File: src/rtl/decode_pkg.sv
// Shared control-code definitions for the pipeline decoders: selector encodings,
// EXT/NPC operation codes, and the MIPS opcode/funct constants.
package decode_pkg;

  typedef enum logic [3:0] {
    zero_ext   = 4'h0,
    sign_ext   = 4'h1,
    tohigh_ext = 4'h2,
    none_ext   = 4'hF
  } ext_op_e;

  typedef enum logic [2:0] {
    seq_npc   = 3'd0,
    bType_npc = 3'd1,
    jType_npc = 3'd2,
    rType_npc = 3'd3
  } npc_op_e;

  localparam logic [2:0] ALU_ADD = 3'd0;
  localparam logic [2:0] ALU_SUB = 3'd1;
  localparam logic [2:0] ALU_OR  = 3'd2;

  localparam logic [1:0] A3_RT = 2'd0;
  localparam logic [1:0] A3_RD = 2'd1;
  localparam logic [1:0] A3_RA = 2'd2;

  localparam logic [1:0] WD_ALU = 2'd0;
  localparam logic [1:0] WD_MEM = 2'd1;
  localparam logic [1:0] WD_PC8 = 2'd2;

  localparam logic [5:0] OP_RTYPE = 6'h00;
  localparam logic [5:0] OP_J     = 6'h02;
  localparam logic [5:0] OP_JAL   = 6'h03;
  localparam logic [5:0] OP_BEQ   = 6'h04;
  localparam logic [5:0] OP_ORI   = 6'h0D;
  localparam logic [5:0] OP_LUI   = 6'h0F;
  localparam logic [5:0] OP_LW    = 6'h23;
  localparam logic [5:0] OP_SW    = 6'h2B;

  localparam logic [5:0] FN_JR    = 6'h08;
  localparam logic [5:0] FN_ADDU  = 6'h21;
  localparam logic [5:0] FN_SUBU  = 6'h23;

endpackage

File: src/rtl/decode.sv
// Combinational MIPS control decoder. Each pipeline stage instantiates its own
// copy; the only state is a sticky flag recording any unrecognised instruction.
module decode
  import decode_pkg::*;
(
  input  logic        clk,
  input  logic        reset,
  input  logic [31:0] instr,
  output logic        RegWrite,
  output logic [1:0]  A3Sel,
  output logic [1:0]  WDSel,
  output logic        ALUSrc,
  output logic [2:0]  ALUOp,
  output logic        MemWrite,
  output logic [3:0]  EXTOp,
  output logic [2:0]  NPCOp,
  output logic        illegal,
  output logic        illegal_seen
);

  logic [5:0] w_op;
  logic [5:0] w_funct;
  logic       w_rtype;
  logic       w_nop, w_addu, w_subu, w_jr, w_ori, w_lui, w_lw, w_sw, w_beq, w_j, w_jal;
  logic       w_known;
  logic       r_illegal_seen;

  assign w_op    = instr[31:26];
  assign w_funct = instr[5:0];
  assign w_rtype = (w_op == OP_RTYPE);

  // One-hot recognition: at most one of these is high for any instruction word.
  assign w_nop  = (instr == 32'h0);
  assign w_addu = w_rtype && (w_funct == FN_ADDU);
  assign w_subu = w_rtype && (w_funct == FN_SUBU);
  assign w_jr   = w_rtype && (w_funct == FN_JR);
  assign w_ori  = (w_op == OP_ORI);
  assign w_lui  = (w_op == OP_LUI);
  assign w_lw   = (w_op == OP_LW);
  assign w_sw   = (w_op == OP_SW);
  assign w_beq  = (w_op == OP_BEQ);
  assign w_j    = (w_op == OP_J);
  assign w_jal  = (w_op == OP_JAL);

  assign w_known = w_nop | w_addu | w_subu | w_jr | w_ori | w_lui
                 | w_lw | w_sw | w_beq | w_j | w_jal;

  // OR-of-instructions layer; unrecognised words fall through to the defaults.
  // NOTE: every always_comb output gets a default first so no path infers a latch.
  always_comb begin
    RegWrite = 1'b0;
    A3Sel    = A3_RT;
    WDSel    = WD_ALU;
    ALUSrc   = 1'b0;
    ALUOp    = ALU_ADD;
    MemWrite = 1'b0;
    EXTOp    = none_ext;
    NPCOp    = seq_npc;

    RegWrite = w_addu | w_subu | w_ori | w_lui | w_lw | w_jal;
    MemWrite = w_sw;
    ALUSrc   = w_ori | w_lui | w_lw | w_sw;

    if (w_addu | w_subu)              A3Sel = A3_RD;
    else if (w_jal)                   A3Sel = A3_RA;

    if (w_lw)                         WDSel = WD_MEM;
    else if (w_jal)                   WDSel = WD_PC8;

    if (w_subu)                       ALUOp = ALU_SUB;
    else if (w_ori | w_lui)           ALUOp = ALU_OR;

    if (w_ori)                        EXTOp = zero_ext;
    else if (w_lui)                   EXTOp = tohigh_ext;
    else if (w_lw | w_sw | w_beq)     EXTOp = sign_ext;

    if (w_beq)                        NPCOp = bType_npc;
    else if (w_j | w_jal)             NPCOp = jType_npc;
    else if (w_jr)                    NPCOp = rType_npc;
  end

  assign illegal = ~w_known;

  // NOTE: sequential state uses non-blocking assignments so every flop samples pre-edge values.
  always_ff @(posedge clk) begin
    if (reset) r_illegal_seen <= 1'b0;
    else       r_illegal_seen <= r_illegal_seen | illegal;
  end

  assign illegal_seen = r_illegal_seen;

endmodule

File: config.mk
export PLATFORM = ihp-sg13g2
export DESIGN_NAME = decode
export DESIGN_NICKNAME = d
export VERILOG_FILES = /design/src/rtl/decode_pkg.sv /design/src/rtl/decode.sv
export SDC_FILE = /design/constraint.sdc
export NUM_CORES = 1
export LEC_CHECK = 0
export BUFFER_PORTS_ARGS = -buffer_cell sg13g2_buf_2
export CAP_MARGIN = 20
export CORE_AREA = 20 20 83 86
export DETAILED_ROUTE_END_ITERATION = 12
export DIE_AREA = 0 0 103 106
export PLACE_DENSITY = 0.42
export SKIP_LAST_GASP = 1
export SLEW_MARGIN = 20
export SYNTH_ARGS = -nofsm -noshare
export SYNTH_HDL_FRONTEND = slang
export SYNTH_SLANG_ARGS = --single-unit
File: constraint.sdc
create_clock -name clk -period 1.5 [get_ports clk]
set_clock_uncertainty 0.1 [all_clocks]
set_input_delay 0.3 -clock clk [delete_from_list [all_inputs] [get_ports clk]]
set_output_delay 0.3 -clock clk [all_outputs]
set_load 0.01 [all_outputs]
## Yosys cells after proc, flatten, opt, wreduce, memory -nomap -nowiden

Cells that the tools add are included.

| storage, ports and cells | value |
|---|---|
| bits in registers | 1 |
| word-level logic and storage cells | 50 |
| output and inout port bits | 19 |
| input port bits | 34 |

| operators by class | value |
|---|---|
| muxes and demuxes | 11 |
| reductions and logical operators | 5 |
| equality and inequality tests | 10 |
| bitwise logic cells | 23 |

Operators with widths:

| kind | count |
|---|---|
| $logic_not 32->1 | 1 |
| $eq 6x6->1 const B | 4 |
| $or 1x1->1 | 22 |
| $eq 6x4->1 const B | 3 |
| $mux 2 | 8 |
| $eq 6x2->1 const B | 2 |
| $mux 4 | 3 |
| $eq 6x3->1 const B | 1 |
| $logic_not 6->1 | 1 |
| $logic_and 1x1->1 | 3 |
| $not 1->1 | 1 |

## Depth between registers and ports, before layout

Gate-level depths: netlist of the first run.

| depth | value |
|---|---|
| depth in word-level cells | 14 |
| gate-level depth with buffers | 6 |
| depth with buffers taken out | 5 |

## Least setup slack after synthesis of the first run

OpenSTA, ideal clock, no wires.

| path | value |
|---|---|
| kind | input -> output |
| start point | input port instr[31] |
| end point | output port ALUOp[0] |
| path buffers | 1 |
| stages on the path | 5 |
| setup slack | 177 ps |
| data arrival time | 923 ps |
| required time | 1100 ps |
| path through | or3_1 > nor3_1 > and3_1 > and2_1 > buf_1 |

| on the way | value |
|---|---|
| cells in the longest elaborated chain, start to end | 3 |

RTL lines:

| item | line | source |
|---|---|---|
| start, declared | decode.sv:8 | `input logic [31:0] instr,` |
| $logic_not 6->1 | decode.sv:30 | `assign w_rtype = (w_op == OP_RTYPE);` |
| $logic_and 1x1->1 | decode.sv:35 | `assign w_subu = w_rtype && (w_funct == FN_SUBU);` |
| net w_subu | decode.sv:24 | `logic w_nop, w_addu, w_subu, w_jr, w_ori, w_lui, w_lw, w_sw, w_beq, w_j, w_jal;` |
| $mux 2 | decode.sv:70 | `if (w_subu) ALUOp = ALU_SUB;` |
| end, declared | decode.sv:13 | `output logic [2:0] ALUOp,` |

The timed path passes the listed nets, and every way through them passes these cells.

## Worst setup path in the final report of the first run

| path | value |
|---|---|
| start point | input port instr[9] |
| end point | output port illegal |

| on the way | value |
|---|---|
| cells in the longest elaborated chain, start to end | 12 |

RTL lines:

| item | line | source |
|---|---|---|
| $logic_not 32->1 | decode.sv:33 | `assign w_nop = (instr == 32'h0);` |
| $or 1x1->1 (5 in a row) | decode.sv:45 | `assign w_known = w_nop \| w_addu \| w_subu \| w_jr \| w_ori \| w_lui` |
| $or 1x1->1 (5 in a row) | decode.sv:46 | `\| w_lw \| w_sw \| w_beq \| w_j \| w_jal;` |
| $not 1->1 | decode.sv:82 | `assign illegal = ~w_known;` |
| end, declared | decode.sv:17 | `output logic illegal,` |

No other way between the ends.

==> metrics, run 1 <==
CP Buf/Inv Count 2; run status finished, final reports clean; Die Y between 100 and 150 um; r2r setup slk roughly 900 ps; Power Density ~100 nW/um^2; Area Growth Syn to Fin 69.0%; first-pass GRT wire length between 4000 and 5000 um; DR vias between 500 and 600; combined area of the multi-input logic cells roughly 560 um^2; drt total wl slightly below 3000 um; worst hold path class flip-flop to flip-flop; Tot GR Track Use 3.54%; Clock transition at path regs 0 ps; most frequent cells in the layout 51 x buf_2, 7 x nand2_1, 7 x nor2_1, 6 x buf_1; share of post-route cells with drive strength above 1 around 50%; share of the core filled with cells slightly above 30%; fin area around 1200 um^2; max-fanout violation count 0; DRT iter0 DRCs 17; Final min period around 1400 ps; post-DP HPWL 2700 um; VDD IR max approximately 340 uV; Worst-Skew Late Latency 0 ps; worst r2r dst illegal_seen; Switching Share roughly 33%; DR WL/cell 25.3 um; Mean Syn Cell Area 10.4 um^2; Top pwr grp combinational cells; initial antenna violation count 0; I/O Buffers 50; Boundary Pins 53; Setup crit start kind primary input; worst path cell trace buf_2 -> nor4_2 -> and4_1 -> nand4_1 -> a21oi_2 -> a21oi_1 -> buf_2; WHS 209 ps; commonest non-fill, non-tap cell in the layout buf_2; Required @ worst endpoint approximately 1100 ps; Setup-failing EPs final 0; P_leak 166 nW; sequential share of the synthesized area under 10%; Synth Cell Area 686 um^2; setup repair bufs after CTS 0; RR Startpoint illegal_seen; Initial Util 18.2%; DRT antenna net count 0; fmax between 700 and 800 MHz; register area 49.0 um^2; number of synthesized register bits 1; area of the core about 3800 um^2; Crit path max-delay family simple AND/OR/NAND/NOR gates; routability cong. just under 0.6; post-route clock period utilization between 90% and 100%; Max transition margin just over 90%; yosys warns 1; max-slew violation count 0; Comb. pwr approximately 0.08 mW; vias in the first global route 700; Switching Power just under 0.04 mW; DIE WIDTH approximately 100 um; Placement Rows 16; Via density 5.10; sequential power between 0.03 and 0.04 mW; Cell Int Power between 0.07 and 0.08 mW; Cell variety after synth 28; Stages on worst setup path 7; DR pass1 iterations 3; Crit-path slowest cell and4_1; DP Worst Slack roughly 44 ps; FILL cells ~280; crit-path max cell delay 180 ps; nets 153; # DRC 0; RSZ-0062 raised after global routing true; crit-path most repeated cell buf_2; die footprint between 10000 and 15000 um^2; CP endpoint illegal; largest net degree at the start of global routing 8; crit path kind primary input to primary output; overall power ~0.12 mW; Fin. Hold Viols 0; Tapcell Cnt 0; Worst Path Max Fanout 2; worst r2r path cells 2; combinational group share of total power 67.3%; sequential share of power between 30 and 40%; Worst EP arrival between 1000 and 1500 ps; # Max-Cap Violations 0; max FFs per register 1; dpl cell area ~1100 um^2; Final WS setup 74.0 ps; CP endpoint kind primary output; Post-Syn Instances 66; CP Launch Point instr[9]; n_diodes 0; slew of the pin with the lowest slew margin between 150 and 200 ps; total congestion overflow 0
[cell usage after synthesis]
| cell | number | share of area [%] |
|---|---|---|
| nand4_1 | 1 | 1.6 |
| nor3_1 | 5 | 6.6 |
| inv_1 | 5 | 4.0 |
| xnor2_1 | 1 | 2.1 |
| buf_4 | 1 | 2.1 |
| nor4_1 | 3 | 4.8 |
| a21oi_1 | 5 | 6.6 |
| and3_1 | 1 | 1.9 |
| nor3_2 | 1 | 2.4 |
| tielo | 1 | 1.1 |
| or2_1 | 1 | 1.3 |
| mux2_1 | 1 | 2.6 |
| nor2_1 | 7 | 7.4 |
| and2_1 | 2 | 2.6 |
| o21ai_1 | 2 | 2.6 |
| nand2_1 | 7 | 7.4 |
| nor2b_1 | 1 | 1.3 |
| a21o_1 | 1 | 1.9 |
| a21oi_2 | 1 | 2.1 |
| a22oi_1 | 1 | 1.6 |
| dfrbpq_1 | 1 | 7.1 |
| tiehi | 1 | 1.1 |
| buf_1 | 6 | 6.3 |
| and4_1 | 1 | 2.1 |
| nor4_2 | 3 | 9.5 |
| nand3_1 | 3 | 4.0 |
| a221oi_1 | 1 | 2.1 |
| or3_1 | 2 | 3.7 |
[area by class of cell]
| class | instances | share of cell area, % |
|---|---|---|
| multi-input combinational | 51 | 47.9 |
| timing repair buffer | 57 | 43.7 |
| sequential | 1 | 4.23 |
| inverter | 5 | 2.35 |
| tie | 3 | 1.88 |
[layer usage]
metal | up-vias | wire length, um | track usage [%]
Metal1 | 329 | - | -
Metal2 | 266 | 1350 | 7.45
Metal3 | 2 | 1610 | 6.75
Metal4 | 0 | 2 | 0
Metal5 | - | 0 | 0
[power groups by stage]
| stage | clock, mW | combinational (mW) | sequential, mW |
|---|---|---|---|
| after floorplan | 0 | 0.0283 | 0.0384 |
| after global routing | 0 | 0.0867 | 0.0382 |
| after global placement | 0 | 0.0768 | 0.0381 |
| after detailed placement | 0 | 0.0771 | 0.0381 |
| after CTS | 0 | 0.0772 | 0.0381 |
[logic make-up (layout without fill, tap and decap cells)]
logic type / count (synthesis) / count (layout) / share of synthesized area, %
flops: 1 / 1 / 7.14
simple gates: 38 / 38 / 56.6
compound gates: 11 / 11 / 16.9
buf+inv: 12 / 62 / 12.4
other cells: 2 / 3 / 2.12
xor+xnor: 1 / 1 / 2.12
mux: 1 / 1 / 2.65
[timing repair]
action | CTS | global route
resized for setup | 0 | 2
endpoints found under the hold margin | 0 | 0
endpoints found under the setup margin | 0 | 3
hold buffers | 0 | 0
[metrics by stage]
stage / cells / TNS [ps]
after global placement: 117 / 0
after detailed placement: 117 / 0
after CTS: 117 / 0
final: 117 / 0
after floorplan: 67 / 0
after global routing: 117 / -3.24
[worst register-to-register path: stages (launching register included)]
cell	delay (ps)
dfrbpq_1	180
nor2_1	40
a221oi_1	130
[worst min path at each step]
stage                  from      endpoint  slack, ps  cells after the start
4_1_cts        illegal_seen  illegal_seen        210                      2
3_3_place_gp   illegal_seen  illegal_seen        210                      2
6_report       illegal_seen  illegal_seen        210                      2
2_1_floorplan  illegal_seen  illegal_seen        210                      2
3_5_place_dp   illegal_seen  illegal_seen        210                      2
5_1_grt        illegal_seen  illegal_seen        230                      2
Note: power is estimated with default switching activity, not from simulation.
==> run 2: changes to the inputs <==
--- a/config.mk
+++ b/config.mk
@@ -10,7 +10,7 @@
 export CORE_AREA = 20 20 83 86
 export DETAILED_ROUTE_END_ITERATION = 12
 export DIE_AREA = 0 0 103 106
-export PLACE_DENSITY = 0.42
+export PLACE_DENSITY = 0.44
 export SKIP_LAST_GASP = 1
 export SLEW_MARGIN = 20
 export SYNTH_ARGS = -nofsm -noshare
==> constraint.sdc (replaced) <==
create_clock -name clk -period 1.2 [get_ports clk]
set_clock_uncertainty 0.1 [all_clocks]
set_input_delay 0.24 -clock clk [delete_from_list [all_inputs] [get_ports clk]]
set_output_delay 0.24 -clock clk [all_outputs]
set_load 0.01 [all_outputs]
==> run 2 against run 1 <==
Compared with the run above: the run now ends with setup timing unresolved; worst hold slack worse by 3.4 ps; combinational power is 91% higher; register-to-register slack worse by 290 ps; wire length is 8.9% higher; sequential share of layout area is 1.2 points lower; total power is 69% higher; critical path depth stayed put; global-route usage is 0.34 points higher; critical endpoint unchanged.
==> metrics, run 2 (same netlist as run 1, synthesis figures left out) <==
run status complete, but fails checks; violated checks setup timing; Fin. Hold Viols 0 (unchanged); n_diodes 0 (unchanged); RR Startpoint illegal_seen; post-route clock period utilization 108%; Tot GR Track Use 3.87% (+0.34 points); nets 183 (+20%); DR vias 669 (+12%); Worst-Skew Late Latency 0 ps (unchanged); worst hold path class flip-flop to flip-flop; Max transition margin 94.1% (+0.93 points); first-pass GRT wire length 4670 um (+8.7%); total congestion overflow 0 (unchanged); DR pass1 iterations 4 (+1); # Max-Cap Violations 0 (unchanged); max FFs per register 1 (unchanged); drt total wl 3220 um (+8.9%); crit path kind primary input to primary output; Fin Setup TNS -388 ps (-388 ps); Area Growth Syn to Fin 133%; CP endpoint kind primary output; Placement Rows 16 (unchanged); area of the core 3770 um^2 (unchanged); Via density 4.55 (-11%); combinational group share of total power 75.9% (+8.6 points); routability cong. 0.606 (+3.8%); post-DP HPWL 2870 um (+6.2%); Top pwr grp combinational cells; Die Y 106 um (unchanged); VDD IR max 503 uV (+49%); max-slew violation count 0 (unchanged); largest net degree at the start of global routing 7 (-1); I/O Buffers 50 (unchanged); hold_buf cts 0 (unchanged); share of post-route cells with drive strength above 1 47.6% (-2.0 points); sequential share of power 24.1% (-8.5 points); register area 49.0 um^2 (unchanged); RSZ-0062 raised after global routing true; Comb. pwr 0.150 mW (+91%); CP Launch Point instr[9]; Worst Path Max Fanout 2 (unchanged); most frequent cells in the layout 48 x buf_2, 32 x buf_1, 5 x nand2_1, 5 x nor2_1; Final WS setup -95.1 ps (-169 ps); combined area of the multi-input logic cells 579 um^2 (+4.2%); Switching Power 0.0581 mW (+49%); fmax 772 MHz; # DRC 0 (unchanged); Required @ worst endpoint 860 ps (-240 ps); post-route insts no fill 147 (+26%); Hold Startpoint illegal_seen; max-fanout violation count 0 (unchanged); Metal2 Routed Length 1740 um (+29%); Cell Int Power 0.140 mW (+80%); Clock transition at path regs 0 ps (unchanged); Switching Share 29.4% (-4.0 points); Boundary Pins 53 (unchanged); P_leak 144 nW (-14%); routed wl Metal4 0 um (-100%); FILL cells 275 (-1.1%); Placed Cells 144 (+23%); vias in the first global route 701 (+0.14%); Setup-failing EPs final 9 (+9); commonest non-fill, non-tap cell in the layout buf_2; die footprint 10900 um^2 (unchanged); initial antenna violation count 0 (unchanged); Setup crit start kind primary input; Final min period around 1300 ps; DRT iter0 DRCs 21 (+4); DR top layer Metal3; DRT antenna net count 0 (unchanged); Metal3 wire len 1480 um (-7.7%); DR WL/cell 21.9 um (-13%); DIE WIDTH 103 um (unchanged); Power Density 124 nW/um^2 (+23%); Initial Util 18.2% (unchanged); slew of the pin with the lowest slew margin 148 ps (-23.4 ps); sequential power 0.0476 mW (+25%); Worst EP arrival 960 ps (-70 ps); Tapcell Cnt 0 (unchanged)
-- run 2: cell count changes in the layout (fill, tap and decap cells not counted), sizes merged --
cell and delta:
buf +30
-- run 2: final cells by class --
type,count,share of cell area (%)
timing repair buffer,87,57.5
sequential,1,3.06
tie,3,1.36
multi-input combinational,51,36.2
inverter,5,1.82
-- run 2: per-stage QoR --
step	cell area [um^2]	setup slack, ps	total power, mW	hold WS (ps)	util, %
floorplan	700	17.7	0.0836	196	-
global placement	1360	-112	0.162	196	36.2
detailed placement	1360	-135	0.164	207	36.2
CTS	1520	-97.4	0.186	210	40.3
global route	1600	-177	0.210	229	42.4
finish	1600	-95.1	0.198	205	42.4
-- run 2: worst paths after layout --
kind                  end  slack [ps]  depth (start not counted)
max               illegal        -100                          7
max reg2reg  illegal_seen         610                          2
min          illegal_seen         210                          2
min reg2reg  illegal_seen         210                          2
-- run 2: timing repair --
| action | in CTS | in global routing |
|---|---|---|
| endpoints found under the setup margin | 15 | 13 |
| pin swaps | 12 | 5 |
| setup buffers | 3 | 1 |
| gates resized for setup | 15 | 5 |
-- run 2: critical path, cell delays in order --
cell,delay (ps)
buf_2,60
nor4_2,140
and4_1,180
nand4_1,110
a21oi_2,100
a21oi_2,40
buf_2,90
-- run 2: power by group through the flow --
| stage | Combinational (mW) | Sequential [mW] | Clock, mW |
|---|---|---|---|
| after floorplan | 0.0357 | 0.0479 | 0 |
| after global placement | 0.115 | 0.0475 | 0 |
| after detailed placement | 0.116 | 0.0476 | 0 |
| after CTS | 0.138 | 0.0476 | 0 |
| after global routing | 0.162 | 0.0479 | 0 |
-- run 2: routing by layer --
layer / track usage, % / vias up
Metal1: - / 390
Metal2: 9.84 / 279
Metal4: 0 / 0
Metal5: 0 / -
Metal3: 6.19 / 0
==> run 3: changes to the inputs <==
--- a/config.mk
+++ b/config.mk
@@ -5,12 +5,13 @@
 export SDC_FILE = /design/constraint.sdc
 export NUM_CORES = 1
 export LEC_CHECK = 0
+export ABC_AREA = 1
 export BUFFER_PORTS_ARGS = -buffer_cell sg13g2_buf_2
 export CAP_MARGIN = 20
 export CORE_AREA = 20 20 83 86
 export DETAILED_ROUTE_END_ITERATION = 12
 export DIE_AREA = 0 0 103 106
-export PLACE_DENSITY = 0.44
+export PLACE_DENSITY = 0.42
 export SKIP_LAST_GASP = 1
 export SLEW_MARGIN = 20
 export SYNTH_ARGS = -nofsm -noshare
==> run 3 against run 2 <==
Compared with the run above: the flow still finishes with violations (setup timing); worst hold slack got worse by 14 ps; die area did not move; register-to-register slack better by 100 ps; first-iteration DRC count decreased by 48%; cell count down 2.0%; wire length decreased by 5.7%; flip-flop and latch count unchanged; area after synthesis decreased by 6.6%; utilization shrank 0.72 points; global-route usage is 0.58 points lower; sequential power hardly changed; largest cell class unchanged; highest routed layer unchanged.
==> metrics, run 3 <==
Cell Int Power 0.138 mW (-0.93%); Fin. Hold Viols 0 (unchanged); Synth area leaders nand2_2 14%, nor2_1 14%, nand2_1 9.1%; Metal2 Routed Length 1960 um (+12%); drt total wl 3040 um (-5.7%); Comb. pwr 0.137 mW (-9%); worst r2r dst illegal_seen; WHS 191 ps (-13.9 ps); I/O Buffers 50 (unchanged); Setup crit start kind primary input; area of the core 3770 um^2 (unchanged); P_leak 149 nW (+4.1%); DIE WIDTH 103 um (unchanged); Tapcell Cnt 0 (unchanged); synth cell count leaders 12 x nor2_1, 9 x inv_1, 8 x nand2_1, 8 x nand2_2, 6 x buf_1; sequential share of power 25.7% (+1.6 points); crit-path max cell delay 130 ps (-50 ps); routability cong. 0.516 (-15%); Switching Share 24.9% (-4.4 points); worst hold path class flip-flop to flip-flop; DRT iter0 DRCs 11 (-48%); Setup-failing EPs final 2 (-7); Worst EP arrival 880 ps (-80 ps); Required @ worst endpoint 860 ps (about the same); Final WS setup -22.3 ps (+72.8 ps); Worst-Skew Late Latency 0 ps (unchanged); Post-Syn Instances 71 (+7.6%); RR Startpoint illegal_seen; nets 180 (-1.6%); Crit path max-delay family simple AND/OR/NAND/NOR gates; yosys warns 1 (unchanged); violated checks setup timing; routed wl Metal4 0 um (unchanged); die footprint 10900 um^2 (unchanged); max FFs per register 1 (unchanged); Fin Setup TNS -33.4 ps (+355 ps); Cell variety after synth 17 (-39%); CP Buf/Inv Count 3 (+1); Mean Syn Cell Area 9.02 um^2 (-13%); Metal3 wire len 1080 um (-27%); Final min period 1220 ps (-72.8 ps); run status complete, but fails checks; Via density 4.31 (-5.2%); Stages on worst setup path 9 (+2); # DRC 0 (unchanged); fin area 1570 um^2 (-1.7%); DR vias 621 (-7.2%); Top pwr grp combinational cells; crit path kind primary input to primary output; CP endpoint kind primary output; Crit-path slowest cell nor2b_2; n_diodes 0 (unchanged); share of post-route cells with drive strength above 1 59.0% (+11 points); first-pass GRT wire length 4080 um (-13%); most frequent cells in the layout 43 x buf_2, 25 x buf_1, 12 x nand2_2, 7 x nor2_2, 7 x nor2_1; worst r2r path cells 2 (unchanged); VDD IR max 547 uV (+8.6%); FILL cells 260 (-5.5%); vias in the first global route 651 (-7.1%); area share of the largest cell type after synthesis 13.6% (+4.1 points); Boundary Pins 53 (unchanged); Max transition margin 94.0% (-0.10 points); DRT antenna net count 0 (unchanged); Power Density 117 nW/um^2 (-5.2%); post-DP HPWL 2560 um (-11%); worst path cell trace buf_16 -> nor2_2 -> nand3_1 -> nor2b_2 -> nor2b_2 -> nand2_2 -> nand2_2 -> inv_2 -> buf_8; WHS Endpoint illegal_seen; top-count cell post-synth nor2_1; combined area of the multi-input logic cells 550 um^2 (-5.0%); Switching Power 0.0460 mW (-21%); post-synth top area cell nand2_2; slew of the pin with the lowest slew margin 151 ps (+2.50 ps); Die Y 106 um (unchanged); main flop type after synthesis dfrbpq_1; DR WL/cell 21.1 um (-3.7%); Tot GR Track Use 3.29% (-0.58 points); # Max-Cap Violations 0 (unchanged); initial antenna violation count 0 (unchanged); DR pass1 iterations 4 (unchanged); Hold Startpoint illegal_seen; Area Growth Syn to Fin 145%; largest net degree at the start of global routing 6 (-1); post-route clock period utilization 102% (-6.1 points); number of synthesized register bits 1 (unchanged); sequential share of the synthesized area 7.65% (+0.51 points); combinational group share of total power 74.2% (-1.7 points); Hold Path Depth 2 (unchanged); total congestion overflow 0 (unchanged); Initial Util 17.0% (-1.2 points); sequential power 0.0474 mW (about the same); dpl cell area 1220 um^2 (-10%); share of the core filled with cells 41.6% (-0.72 points); max-fanout violation count 0 (unchanged); fmax 818 MHz (+6.0%); Worst Path Max Fanout 3 (+1); r2r setup slk 710 ps (+100 ps); Clock transition at path regs 0 ps (unchanged); RSZ-0062 raised after global routing true; Synth Cell Area 640 um^2 (-6.6%); Placement Rows 16 (unchanged); commonest non-fill, non-tap cell in the layout buf_2; max-slew violation count 0 (unchanged); DP Worst Slack -31.9 ps (+103 ps); register area 49.0 um^2 (unchanged)
[run 3: cells by family (layout without fill, tap and decap cells)]
logic type	after synthesis	in the layout	share of synthesized area, %
DFF	1	1	7.65
buffers and inverters	15	87	14.4
and+or+nand+nor	51	51	71.4
other	2	3	2.27
AOI/OAI and AO/OA	2	2	4.25
[run 3: worst reg2reg max path: cells and delay by family (launching register included)]
family	cells	stage delay [ps]
flops	1	170
compound gates	1	60
buf+inv	1	40
[run 3: how the worst max path moves through the flow]
stage	startpoint	endpoint	slack, ps
global placement	instr[31]	illegal	-30
finish	instr[30]	illegal	-20
CTS	instr[28]	illegal	-20
global route	instr[30]	illegal	-80
floorplan	instr[26]	illegal	100
detailed placement	instr[28]	illegal	-30
[run 3: layout make-up]
type                    count  share of cell area, %
inverters                   9                   3.58
multi-input cells          53                   35.0
flip-flops and latches      1                   3.12
tie cells                   3                   1.39
repair buffers             78                   56.9
[run 3: metal layers]
layer	up-vias	share of wire [%]	track usage [%]
Metal5	-	0	0
Metal1	358	-	-
Metal2	263	64	9.06
Metal4	0	0	0
Metal3	0	36	4.77
[run 3: repair_timing]
item / in CTS / in global routing
resized for setup: 1 / 38
pin swaps: 0 / 17
hold buffers: 0 / 0
endpoints found under the setup margin: 5 / 12
setup buffers: 0 / 5
[run 3: stage by stage]
stage	std cells	total power, mW
2_1_floorplan	72	0.0783
3_3_place_gp	139	0.139
3_5_place_dp	139	0.140
4_1_cts	139	0.140
5_1_grt	144	0.196
6_report	144	0.184
[run 3: power by group through the flow]
| stage | Sequential [mW] | Combinational [mW] | Clock [mW] |
|---|---|---|---|
| global route | 0.0476 | 0.148 | 0 |
| CTS | 0.0474 | 0.0927 | 0 |
| floorplan | 0.0478 | 0.0305 | 0 |
| global placement | 0.0474 | 0.0912 | 0 |
| detailed placement | 0.0474 | 0.0924 | 0 |
